--- src/rtl/alu_src_pkg.sv ---
// Shared encodings for the ID/EX operand stage: ALU operand source codes
// and forwarding-source reports.
package alu_src_pkg;

  // Operand source code: first name is operand A, second is operand B
  // (R1 = forwarded rs value, R2 = forwarded rt value, IM = immediate,
  // NU = zero, PC = instruction PC).
  typedef enum logic [2:0] {
    SRC_NULL  = 3'b000,
    SRC_R1_R2 = 3'b001,
    SRC_R1_IM = 3'b010,
    SRC_R1_NU = 3'b011,
    SRC_IM_NU = 3'b100,
    SRC_R2_R1 = 3'b101,
    SRC_PC_IM = 3'b110,
    SRC_RSVD  = 3'b111
  } alu_src_e;

  // Which write-back path supplied a register operand.
  typedef enum logic [1:0] {
    FWD_NONE  = 2'b00,
    FWD_EXMEM = 2'b01,
    FWD_MEMWB = 2'b10
  } fwd_sel_e;

endpackage

--- src/rtl/operand_fwd_mux.sv ---
// Read-after-write forwarding for one register operand. EX/MEM is the
// younger result, so it wins over MEM/WB when both target the same index.
// Forwarding is compiled in only when ALU_OPERAND_FWD_EN is defined;
// otherwise the raw register-file read passes straight through.
module operand_fwd_mux
  import alu_src_pkg::*;
#(
  parameter int DATA_WID     = 16,
  parameter int REG_ADDR_WID = 4
) (
  input  logic [REG_ADDR_WID-1:0] rd_addr,
  input  logic [DATA_WID-1:0]     rd_data,
  input  logic                    exmem_wr_en,
  input  logic [REG_ADDR_WID-1:0] exmem_wr_addr,
  input  logic [DATA_WID-1:0]     exmem_wr_data,
  input  logic                    memwb_wr_en,
  input  logic [REG_ADDR_WID-1:0] memwb_wr_addr,
  input  logic [DATA_WID-1:0]     memwb_wr_data,
  output logic [DATA_WID-1:0]     fwd_data,
  output fwd_sel_e                fwd_sel
);

`ifdef ALU_OPERAND_FWD_EN
  // Priority compare against the two pending write-backs; index 0 is an
  // ordinary register here, not a hard-wired zero.
  always_comb begin
    // NOTE: defaults first so every path assigns both outputs (no latch).
    fwd_data = rd_data;
    fwd_sel  = FWD_NONE;
    if (exmem_wr_en && (exmem_wr_addr == rd_addr)) begin
      fwd_data = exmem_wr_data;
      fwd_sel  = FWD_EXMEM;
    end else if (memwb_wr_en && (memwb_wr_addr == rd_addr)) begin
      fwd_data = memwb_wr_data;
      fwd_sel  = FWD_MEMWB;
    end
  end
`else
  // Forwarding disabled: hazards are resolved by external stalls.
  assign fwd_data = rd_data;
  assign fwd_sel  = FWD_NONE;

  logic unused_fwd;
  assign unused_fwd = ^{rd_addr, exmem_wr_en, exmem_wr_addr, exmem_wr_data,
                        memwb_wr_en, memwb_wr_addr, memwb_wr_data};
`endif

endmodule

--- src/rtl/alu_operand_stage.sv ---
// ID/EX operand staging register: forwards rs/rt operands, selects ALU
// operands A/B from forwarded values, immediate and PC, and registers them
// with flush > stall > load priority. Optional macro: ALU_OPERAND_FWD_EN.
module alu_operand_stage
  import alu_src_pkg::*;
#(
  parameter int DATA_WID     = 16,
  parameter int REG_ADDR_WID = 4
) (
  input  logic                    clk,
  input  logic                    rst,
  input  logic [2:0]              alu_src,
  input  logic                    in_valid,
  input  logic                    stall,
  input  logic                    flush,
  input  logic [REG_ADDR_WID-1:0] rs_addr,
  input  logic [REG_ADDR_WID-1:0] rt_addr,
  input  logic [DATA_WID-1:0]     read_data_A,
  input  logic [DATA_WID-1:0]     read_data_B,
  input  logic [DATA_WID-1:0]     immediate,
  input  logic [DATA_WID-1:0]     pc,
  input  logic                    exmem_wr_en,
  input  logic                    memwb_wr_en,
  input  logic [REG_ADDR_WID-1:0] exmem_wr_addr,
  input  logic [REG_ADDR_WID-1:0] memwb_wr_addr,
  input  logic [DATA_WID-1:0]     exmem_wr_data,
  input  logic [DATA_WID-1:0]     memwb_wr_data,
  output logic [DATA_WID-1:0]     srcdata_a,
  output logic [DATA_WID-1:0]     srcdata_b,
  output logic [DATA_WID-1:0]     memdata,
  output logic                    out_valid,
  output logic [1:0]              fwd_sel_a,
  output logic [1:0]              fwd_sel_b
);

  logic [DATA_WID-1:0] fa, fb;
  fwd_sel_e            fsel_a, fsel_b;
  logic [DATA_WID-1:0] sel_a, sel_b;

  operand_fwd_mux #(.DATA_WID(DATA_WID), .REG_ADDR_WID(REG_ADDR_WID)) u_fwd_a (
    .rd_addr       (rs_addr),
    .rd_data       (read_data_A),
    .exmem_wr_en   (exmem_wr_en),
    .exmem_wr_addr (exmem_wr_addr),
    .exmem_wr_data (exmem_wr_data),
    .memwb_wr_en   (memwb_wr_en),
    .memwb_wr_addr (memwb_wr_addr),
    .memwb_wr_data (memwb_wr_data),
    .fwd_data      (fa),
    .fwd_sel       (fsel_a)
  );

  operand_fwd_mux #(.DATA_WID(DATA_WID), .REG_ADDR_WID(REG_ADDR_WID)) u_fwd_b (
    .rd_addr       (rt_addr),
    .rd_data       (read_data_B),
    .exmem_wr_en   (exmem_wr_en),
    .exmem_wr_addr (exmem_wr_addr),
    .exmem_wr_data (exmem_wr_data),
    .memwb_wr_en   (memwb_wr_en),
    .memwb_wr_addr (memwb_wr_addr),
    .memwb_wr_data (memwb_wr_data),
    .fwd_data      (fb),
    .fwd_sel       (fsel_b)
  );

  // Operand select from the source code; reserved code yields zeros.
  always_comb begin
    sel_a = '0;
    sel_b = '0;
    case (alu_src_e'(alu_src))
      SRC_R1_R2: begin sel_a = fa;        sel_b = fb;        end
      SRC_R1_IM: begin sel_a = fa;        sel_b = immediate; end
      SRC_R1_NU: begin sel_a = fa;                           end
      SRC_IM_NU: begin sel_a = immediate;                    end
      SRC_R2_R1: begin sel_a = fb;        sel_b = fa;        end
      SRC_PC_IM: begin sel_a = pc;        sel_b = immediate; end
      default:   ;
    endcase
  end

  // Staging register: flush beats stall, stall beats load; a load of an
  // invalid slot clears the payload so bubbles carry no stale data.
  always_ff @(posedge clk or posedge rst) begin
    // NOTE: non-blocking assignments keep every register sampling pre-edge values.
    if (rst) begin
      out_valid <= 1'b0;
      srcdata_a <= '0;
      srcdata_b <= '0;
      memdata   <= '0;
      fwd_sel_a <= '0;
      fwd_sel_b <= '0;
    end else if (flush) begin
      out_valid <= 1'b0;
      srcdata_a <= '0;
      srcdata_b <= '0;
      memdata   <= '0;
      fwd_sel_a <= '0;
      fwd_sel_b <= '0;
    end else if (!stall) begin
      out_valid <= in_valid;
      if (in_valid) begin
        srcdata_a <= sel_a;
        srcdata_b <= sel_b;
        memdata   <= fb;
        fwd_sel_a <= fsel_a;
        fwd_sel_b <= fsel_b;
      end else begin
        srcdata_a <= '0;
        srcdata_b <= '0;
        memdata   <= '0;
        fwd_sel_a <= '0;
        fwd_sel_b <= '0;
      end
    end
  end

endmodule

--- config.mk ---
export PLATFORM = ihp-sg13g2
export DESIGN_NAME = alu_operand_stage
export DESIGN_NICKNAME = d
export VERILOG_FILES = /design/src/rtl/alu_src_pkg.sv /design/src/rtl/operand_fwd_mux.sv /design/src/rtl/alu_operand_stage.sv
export SDC_FILE = /design/constraint.sdc
export NUM_CORES = 1
export LEC_CHECK = 0
export ABC_AREA = 1
export BUFFER_PORTS_ARGS = -buffer_cell sg13g2_buf_2
export CORE_AREA = 20 20 118 146
export DETAILED_ROUTE_END_ITERATION = 6
export DIE_AREA = 0 0 138 166
export GPL_TIMING_DRIVEN = 0
export HOLD_SLACK_MARGIN = 0.12
export MAX_ROUTING_LAYER = Metal4
export PLACE_DENSITY = 0.76
export SYNTH_ARGS = -nofsm -noshare
export SYNTH_HDL_FRONTEND = slang
export SYNTH_SLANG_ARGS = --single-unit
--- constraint.sdc ---
create_clock -name clk -period 1.4 [get_ports clk]
set_input_delay 0.07 -clock clk [delete_from_list [all_inputs] [get_ports clk]]
set_output_delay 0.07 -clock clk [all_outputs]
set_load 0.05 [all_outputs]
==> impl_metrics.env, run 1 <==
export IMPL_ys_seq_area_share_pct=45.4
export IMPL_ios=175
export IMPL_slew_viol_final=0
export IMPL_cts_tree="done"
export IMPL_ant_nets=0
export IMPL_crit_path_max_fanout=8
export IMPL_hp_class="primary input to register"
export IMPL_crit_path_frequent_cell="nand2_1"
export IMPL_dr_pass1_iters=5
export IMPL_cp_required_ns=1.52
export IMPL_die_y_um=166
export IMPL_drt_total_wl_um=15700
export IMPL_syn2layout_area_growth_pct=37.8
export IMPL_relSlewSlack_pct=88.8
export IMPL_vdd_ir_drop_max_mv=13.0
export IMPL_timing_fmax_ghz=0.813
export IMPL_antenna_found_initial=0
export IMPL_vias=3344
export IMPL_grt_overflow=0
export IMPL_diodes=0
export IMPL_final_nets=730
export IMPL_ctsLongestPathBuffers=2
export IMPL_cp_cell_sequence="buf_2, inv_1, nor2_2, buf_2, buf_1, nand2_1, o21ai_1, dlygate4sd3_1, nand2_1, nand2_1"
export IMPL_synth_most_common_cell="nand2_1"
export IMPL_period_needed_ns=1.23
export IMPL_clock_sinks=49
export IMPL_core_area_mm2=0.0118
export IMPL_synth_top_cell_area_share_pct=45.4
export IMPL_crit_arrival_ns=1.35
export IMPL_drv_fanout=0
export IMPL_slowest_delay_ns=0.40
export IMPL_insertion_delay_ns=0.23
export IMPL_fillers=653
export IMPL_ys_flop_type="dfrbpq_1"
export IMPL_drive_gt1_share_pct=26.1
export IMPL_fin_worst_skew_ns=0
export IMPL_syn_area_mm2=0.00529
export IMPL_place_congestion=0.687
export IMPL_cap_viol_max_count=0
export IMPL_hold_buffers=32
export IMPL_fin_tns_setup_ns=0
export IMPL_setup_ws_ns=0.171
export IMPL_run_status="finished clean"
export IMPL_drc_errors=0
export IMPL_clk_pin_slew_ns=0.05
export IMPL_tightest_slew_ns=0.280
export IMPL_wire_per_inst_um=25.6
export IMPL_start_util_pct=44.9
export IMPL_die_w_um=138
export IMPL_grt_pass1_vias=3518
export IMPL_end_kind="register"
export IMPL_grt_pass1_wl_um=24000
export IMPL_synth_common_cells="nand2_1 (146), nor2_1 (57), dfrbpq_1 (49)"
export IMPL_syn_instance_count=415
export IMPL_p_per_area_mw_per_mm2=430
export IMPL_ys_warnings_count=1
export IMPL_cts_resized=0
export IMPL_cts_made_buffers=9
export IMPL_period_share_pct=87.8
export IMPL_hold_viol=0
export IMPL_vias_per_cell=5.46
export IMPL_rows=32
export IMPL_synth_seq_cells=49
export IMPL_syn_area_per_cell_um2=12.7
export IMPL_drtIter0Drc=261
export IMPL_synth_area_top_cells="dfrbpq_1 (45%), nand2_1 (20%), nor2_1 (7.8%)"
export IMPL_grt_max_degree=9
export IMPL_power_leakage_nw=326
export IMPL_rsz0062_at_grt="false"
export IMPL_root_buffer="buf_4"
export IMPL_crit_path_start_kind="primary input"
export IMPL_finalSetupViolations=0
export IMPL_crit_type="primary input to register"
export IMPL_slowest_stage="dlygate4sd3_1"
export IMPL_port_buffers=120
export IMPL_dp_hpwl_um=12600
export IMPL_grt_usage_pct=13.2
export IMPL_die_area_mm2=0.0229
export IMPL_synth_top_area_cell="dfrbpq_1"
export IMPL_post_place_ws_ns=0.178
export IMPL_cts_htree_levels=3
export IMPL_taps=0
export IMPL_yosysUniqueCellTypes=19
export IMPL_post_cts_setup_buffers=0
## layout by cell type (no fill, tap or decap), types with 7 or more instances in the layout
cell / count
nor2b_2: 10
nor2b_1: 22
a22oi_1: 7
dfrbpq_1: 49
dlygate4sd3_1: 32
buf_4: 10
nor2_1: 57
nor3_1: 16
inv_1: 46
o21ai_1: 16
buf_2: 134
buf_1: 36
a21o_1: 8
nand2_1: 146
nand3_1: 14
## power by group
group / switching, mW / internal [mW] / total, mW
logic: 0.331 / 0.232 / 0.563
clock network: 0.331 / 0.252 / 0.584
registers: 0.0198 / 1.97 / 1.98
total: 0.682 / 2.45 / 3.13
## layer usage
| metal | wire (um) | vias up | global-route usage [%] |
|---|---|---|---|
| Metal4 | 1510 | 0 | 1.91 |
| Metal3 | 6080 | 175 | 12.6 |
| Metal2 | 8100 | 1478 | 25.4 |
| Metal5 | 0 | - | - |
| Metal1 | - | 1691 | - |
## through the flow
step / std cells / power (mW) / util, % / area, um^2 / hold slack (ns)
2_1_floorplan: 418 / 2.31 / - / 5310 / 0.193
3_3_place_gp: 538 / 2.48 / 54.3 / 6400 / 0.273
3_5_place_dp: 565 / 2.51 / 56.0 / 6600 / 0.276
4_1_cts: 613 / 3.13 / 61.8 / 7290 / 0.123
5_1_grt: 613 / 3.24 / 61.8 / 7290 / 0.122
6_report: 613 / 3.13 / 61.8 / 7290 / 0.125
## state kept, by name, indices dropped and copies added, names as in the netlist
signal / flops
out_valid: 1
srcdata_b: 16
memdata: 16
srcdata_a: 16
## logic make-up after synthesis
family | synth area share (%)
AOI/OAI and AO/OA | 6.10
other | 0.137
and+or+nand+nor | 40.3
DFF | 45.4
buffers and inverters | 8.06
## path summary, 6_finish.rpt
path	start	endpoint	slack, ns	depth (start not counted)
setup reg to reg	srcdata_b[14]	srcdata_b[14]	0.92	2
max in group asynchronous	rst	memdata[0]	0.61	5
hold / removal	immediate[5]	srcdata_b[5]	0.13	5
setup / recovery	alu_src[1]	srcdata_b[6]	0.17	10
min in group asynchronous	rst	srcdata_b[15]	0.23	3
hold reg to reg	memdata[10]	memdata[10]	0.30	2
## cell type report
type / instances / area (um^2) / share of cell area, %
inverters: 40 / 220 / 3.01
repair buffers: 179 / 1810 / 24.8
plain buffers: 24 / 207 / 2.84
flip-flops and latches: 49 / 2400 / 32.9
clock inverters: 7 / 38.1 / 0.523
multi-input cells: 301 / 2450 / 33.7
tie cells: 4 / 29.0 / 0.398
clock buffers: 9 / 131 / 1.79
## worst max-delay path: cells and delay by family
family | cells | cell delay (ns)
buffers and inverters | 5 | 0.86
and+or+nand+nor | 4 | 0.37
AOI/OAI and AO/OA | 1 | 0.06
No activity file was read; power rests on OpenSTA's default activity.
==> inputs of run 2 (changes only) <==
PLACE_DENSITY = not set   (was 0.76)
PLACE_DENSITY_LB_ADDON = 0.3   (was not set)
==> run 2 against run 1 <==
Effect of this change:
- worst setup slack better by 0.033 ns
- register-to-register slack barely moved
- die area stayed put
- critical path depth did not move
- cell count down 0.33%
- critical endpoint is now srcdata_b[1]
- combinational power decreased by 0.9%
- global-route usage is 0.18 points lower
==> impl_metrics.env, run 2 (synthesized netlist as in run 1, its figures left out) <==
export IMPL_ant_nets=0
export IMPL_relSlewSlack_pct=89.8
export IMPL_die_w_um=138
export IMPL_port_buffers=120
export IMPL_final_nets=728
export IMPL_placed_cell_area_mm2=0.00659
export IMPL_timing_fmax_ghz=0.836
export IMPL_vdd_ir_drop_max_mv=7.95
export IMPL_die_y_um=166
export IMPL_ctsLongestPathBuffers=2
export IMPL_drive_gt1_share_pct=26.2
export IMPL_taps=0
export IMPL_p_per_area_mw_per_mm2=429
export IMPL_drv_fanout=0
export IMPL_period_needed_ns=1.20
export IMPL_multi_input_area_mm2=0.00245
export IMPL_grt_overflow=0
export IMPL_final_cell_mix="nand2_1 (146), buf_2 (134), nor2_1 (57)"
export IMPL_clock_sinks=49
export IMPL_place_congestion=0.693
export IMPL_die_area_mm2=0.0229
export IMPL_crit_path_max_fanout=8
export IMPL_dp_hpwl_um=12600
export IMPL_start_util_pct=44.9
export IMPL_crit_path_start_kind="primary input"
export IMPL_run_status="finished clean"
export IMPL_diodes=0
export IMPL_grt_usage_pct=13.1
export IMPL_rsz0062_at_grt="false"
export IMPL_end_kind="register"
export IMPL_fin_worst_skew_ns=0
export IMPL_whs_ns=0.142
export IMPL_reg_top3="memdata: 16 flops, srcdata_a: 16 flops, srcdata_b: 16 flops"
export IMPL_power_leakage_nw=316
export IMPL_hold_viol=0
export IMPL_cts_tree="done"
export IMPL_insertion_delay_ns=0.23
export IMPL_vias=3292
export IMPL_crit_type="primary input to register"
export IMPL_cp_required_ns=1.52
export IMPL_cts_made_buffers=9
export IMPL_seq_area_mm2=0.00240
export IMPL_core_area_mm2=0.0118
export IMPL_cts_htree_levels=3
export IMPL_drtIter0Drc=177
export IMPL_fin_area_mm2=0.00726
export IMPL_clk_pin_slew_ns=0.05
export IMPL_grt_max_degree=9
export IMPL_fillers=694
export IMPL_drt_total_wl_um=15600
export IMPL_hp_class="primary input to register"
export IMPL_post_place_ws_ns=0.172
export IMPL_wire_per_inst_um=25.5
export IMPL_dr_pass1_iters=4
export IMPL_fin_util_pct=61.6
export IMPL_cap_viol_max_count=0
export IMPL_vias_per_cell=5.39
export IMPL_setup_ws_ns=0.204
export IMPL_root_buffer="buf_4"
export IMPL_rows=32
export IMPL_grt_pass1_vias=3400
export IMPL_post_cts_setup_buffers=0
export IMPL_tightest_slew_ns=0.256
export IMPL_period_share_pct=85.4
export IMPL_drc_errors=0
export IMPL_total_power_mw=3.12
export IMPL_antenna_found_initial=0
export IMPL_final_common_cell="nand2_1"
export IMPL_grt_pass1_wl_um=23300
export IMPL_crit_arrival_ns=1.31
export IMPL_syn2layout_area_growth_pct=37.3
export IMPL_slew_viol_final=0
export IMPL_finalSetupViolations=0
export IMPL_ios=175
[run 2: cell count changes in the layout (fill, tap and decap cells not counted), sizes merged]
cell / change
dlygate4sd3: -1
buf: -1
[run 2: worst max-delay path: stages]
cell	delay [ns]
buf_2	0.08
inv_1	0.06
nor2_2	0.16
buf_2	0.14
buf_1	0.18
nand2_1	0.09
o21ai_1	0.04
dlygate4sd3_1	0.39
nand2_1	0.06
nand2_1	0.05
[run 2: what timing repair did]
| item | 4_1_cts | 5_1_grt |
|---|---|---|
| hold buffers | 30 | 1 |
| resized for setup | 0 | 0 |
| endpoints found under the hold margin | 25 | 1 |
[run 2: stage by stage]
stage          setup TNS, ns  cells
3_3_place_gp           -3.89    538
6_report                   0    611
5_1_grt                    0    611
2_1_floorplan              0    418
3_5_place_dp               0    564
4_1_cts                    0    610
[run 2: final cells by class]
cell class	instances	area share, %
Multi-Input combinational cell	301	33.8
Buffer	24	2.85
Tie cell	4	0.400
Timing Repair Buffer	177	24.6
Sequential cell	49	33.1
Inverter	40	3.02
Clock inverter	7	0.525
Clock buffer	9	1.80
[run 2: where the power goes]
group	internal [mW]	switching (mW)
clock network	0.252	0.323
registers	1.97	0.0195
logic	0.230	0.328
[run 2: per-layer routing]
layer   wire (um)  vias up  global-route usage (%)
Metal1          -     1690                       -
Metal2       8150     1430                    25.4
Metal3       5960      172                    12.5
Metal4       1440        0                    1.51
Metal5          0        -                       -
[run 2: path summary, 6_finish.rpt]
kind	end	slack, ns	cells after the start	start
setup / recovery	srcdata_b[1]	0.20	10	alu_src[1]
hold / removal	srcdata_b[4]	0.14	5	read_data_A[4]
setup reg to reg	srcdata_b[7]	0.93	2	srcdata_b[7]
hold reg to reg	memdata[3]	0.29	2	memdata[3]
max in group asynchronous	memdata[8]	0.63	5	rst
min in group asynchronous	srcdata_a[8]	0.21	3	rst
==> inputs of run 3 (changes only) <==
CAP_MARGIN = 5   (was not set)
REMOVE_ABC_BUFFERS = 1   (was not set)
SKIP_LAST_GASP = 1   (was not set)
==> run 3 against run 2 <==
Effect of this change:
- cell area grew 1.5%
- core utilization rose by 0.92 points
- global-route usage rose by 0.24 points
- combinational power is 3% higher
- die area did not move
- clock power grew 3%
- flip-flop and latch count is the same
- routed wire length rose by 2.6%
- hold slack worse by 0.0052 ns
- critical endpoint is now srcdata_a[14]
- largest cell class unchanged
- highest routed layer unchanged
==> impl_metrics.env, run 3 (synthesized netlist as in run 1, its figures left out) <==
export IMPL_crit_path_frequent_cell="buf_2"
export IMPL_hold_viol=0
export IMPL_vdd_ir_drop_max_mv=6.10
export IMPL_run_status="finished clean"
export IMPL_p_per_area_mw_per_mm2=427
export IMPL_slew_viol_final=0
export IMPL_drive_gt1_share_pct=25.4
export IMPL_period_share_pct=91.1
export IMPL_rows=32
export IMPL_cp_required_ns=1.52
export IMPL_grt_overflow=0
export IMPL_grt_max_degree=9
export IMPL_core_area_mm2=0.0118
export IMPL_diodes=0
export IMPL_slowest_stage="buf_1"
export IMPL_dr_pass1_iters=4
export IMPL_reg_top3="memdata: 16 flops, srcdata_a: 16 flops, srcdata_b: 16 flops"
export IMPL_relSlewSlack_pct=89.3
export IMPL_hp_class="primary input to register"
export IMPL_place_congestion=0.690
export IMPL_crit_arrival_ns=1.39
export IMPL_start_util_pct=44.9
export IMPL_dp_hpwl_um=12400
export IMPL_crit_type="primary input to register"
export IMPL_clk_pin_slew_ns=0.05
export IMPL_cap_viol_max_count=0
export IMPL_grt_pass1_wl_um=24200
export IMPL_slowest_delay_ns=0.22
export IMPL_final_common_cell="nand2_1"
export IMPL_antenna_found_initial=0
export IMPL_placed_cell_area_mm2=0.00649
export IMPL_power_leakage_nw=317
export IMPL_vias_per_cell=5.28
export IMPL_crit_start="alu_src[1]"
export IMPL_drc_errors=0
export IMPL_dpl_cell_count=555
export IMPL_die_area_mm2=0.0229
export IMPL_cts_htree_levels=3
export IMPL_die_y_um=166
export IMPL_fin_tns_setup_ns=0
export IMPL_clock_sinks=49
export IMPL_ios=175
export IMPL_end_kind="register"
export IMPL_ctsLongestPathBuffers=2
export IMPL_grt_usage_pct=13.3
export IMPL_fillers=665
export IMPL_cp_cell_sequence="buf_2, nor2_2, buf_2, buf_2, nand2_2, buf_1, buf_2, nor2b_1, nor2_1, nand2_1, nand2_1, nand2_1"
export IMPL_ant_nets=0
export IMPL_multi_input_area_mm2=0.00245
export IMPL_insertion_delay_ns=0.24
export IMPL_vias=3240
export IMPL_port_buffers=120
export IMPL_root_buffer="buf_4"
export IMPL_timing_fmax_ghz=0.784
export IMPL_finalSetupViolations=0
export IMPL_total_power_mw=3.15
export IMPL_cts_made_buffers=9
export IMPL_finalNonFillerCells=614
export IMPL_final_cell_mix="nand2_1 (146), buf_2 (130), nor2_1 (57)"
export IMPL_r2r_start="memdata[4]"
export IMPL_wire_per_inst_um=26.0
export IMPL_crit_path_max_fanout=8
export IMPL_fin_worst_skew_ns=0
export IMPL_crit_path_start_kind="primary input"
export IMPL_die_w_um=138
export IMPL_syn2layout_area_growth_pct=39.4
export IMPL_seq_area_mm2=0.00240
export IMPL_fin_area_mm2=0.00737
export IMPL_drt_total_wl_um=16000
export IMPL_final_nets=731
export IMPL_period_needed_ns=1.28
export IMPL_rrSetupSlack_ns=0.62
export IMPL_rsz0062_at_grt="false"
export IMPL_hold_path_startpoint="read_data_A[5]"
export IMPL_tightest_slew_ns=0.268
export IMPL_drv_fanout=0
export IMPL_cts_tree="done"
export IMPL_taps=0
export IMPL_grt_pass1_vias=3332
export IMPL_drtIter0Drc=158
run 3: cell count changes in the layout (fill, tap and decap cells not counted), sizes merged:
cell,change
dlygate4sd3,+11
buf,-8
run 3: power breakdown:
group	internal, mW	switching, mW
Clock	0.253	0.338
Combinational	0.240	0.334
Sequential	1.96	0.0207
Total	2.46	0.692
run 3: final cells by class:
cell class              count  share of cell area [%]
multi-input cells         301                    33.3
flip-flops and latches     49                    32.6
repair buffers            204                    28.5
inverters                  40                    3.00
clock buffers               9                    1.77
clock inverters             7                   0.517
tie cells                   4                   0.394
run 3: metal layers:
metal   vias up  routed length (um)  global-route usage [%]
Metal5        -                   0                       -
Metal2     1443                8390                    25.1
Metal1     1696                   -                       -
Metal3      101                6700                    14.3
Metal4        0                 873                   0.101
run 3: critical path, delay by kind of cell:
| family | cells | cell delay [ns] |
|---|---|---|
| buf+inv | 5 | 0.87 |
| simple gates | 7 | 0.46 |
run 3: final timing paths:
check / end / depth (start not counted)
setup / recovery: srcdata_a[14] / 12
hold / removal: srcdata_b[5] / 5
setup reg to reg: memdata[4] / 3
hold reg to reg: srcdata_a[4] / 2
max in group asynchronous: memdata[1] / 4
min in group asynchronous: srcdata_a[5] / 3
run 3: what timing repair did:
| item | 4_1_cts | 5_1_grt |
|---|---|---|
| hold buffers | 42 | 0 |
| hold endpoints to repair | 31 | 0 |
| pin swaps | 1 | 0 |
| resized for setup | 5 | 6 |
| setup buffers | 1 | 0 |
| endpoints found under the setup margin | 22 | 18 |
run 3: through the flow:
stage | util, % | setup slack (ns) | hold WS (ns)
final | 62.5 | 0.124 | 0.136
after global routing | 62.5 | 0.0462 | 0.137
after CTS | 62.5 | 0.0205 | 0.125
after detailed placement | 55.1 | -0.453 | 0.272
after global placement | 52.5 | -0.606 | 0.267
after floorplan | - | 0.265 | 0.194
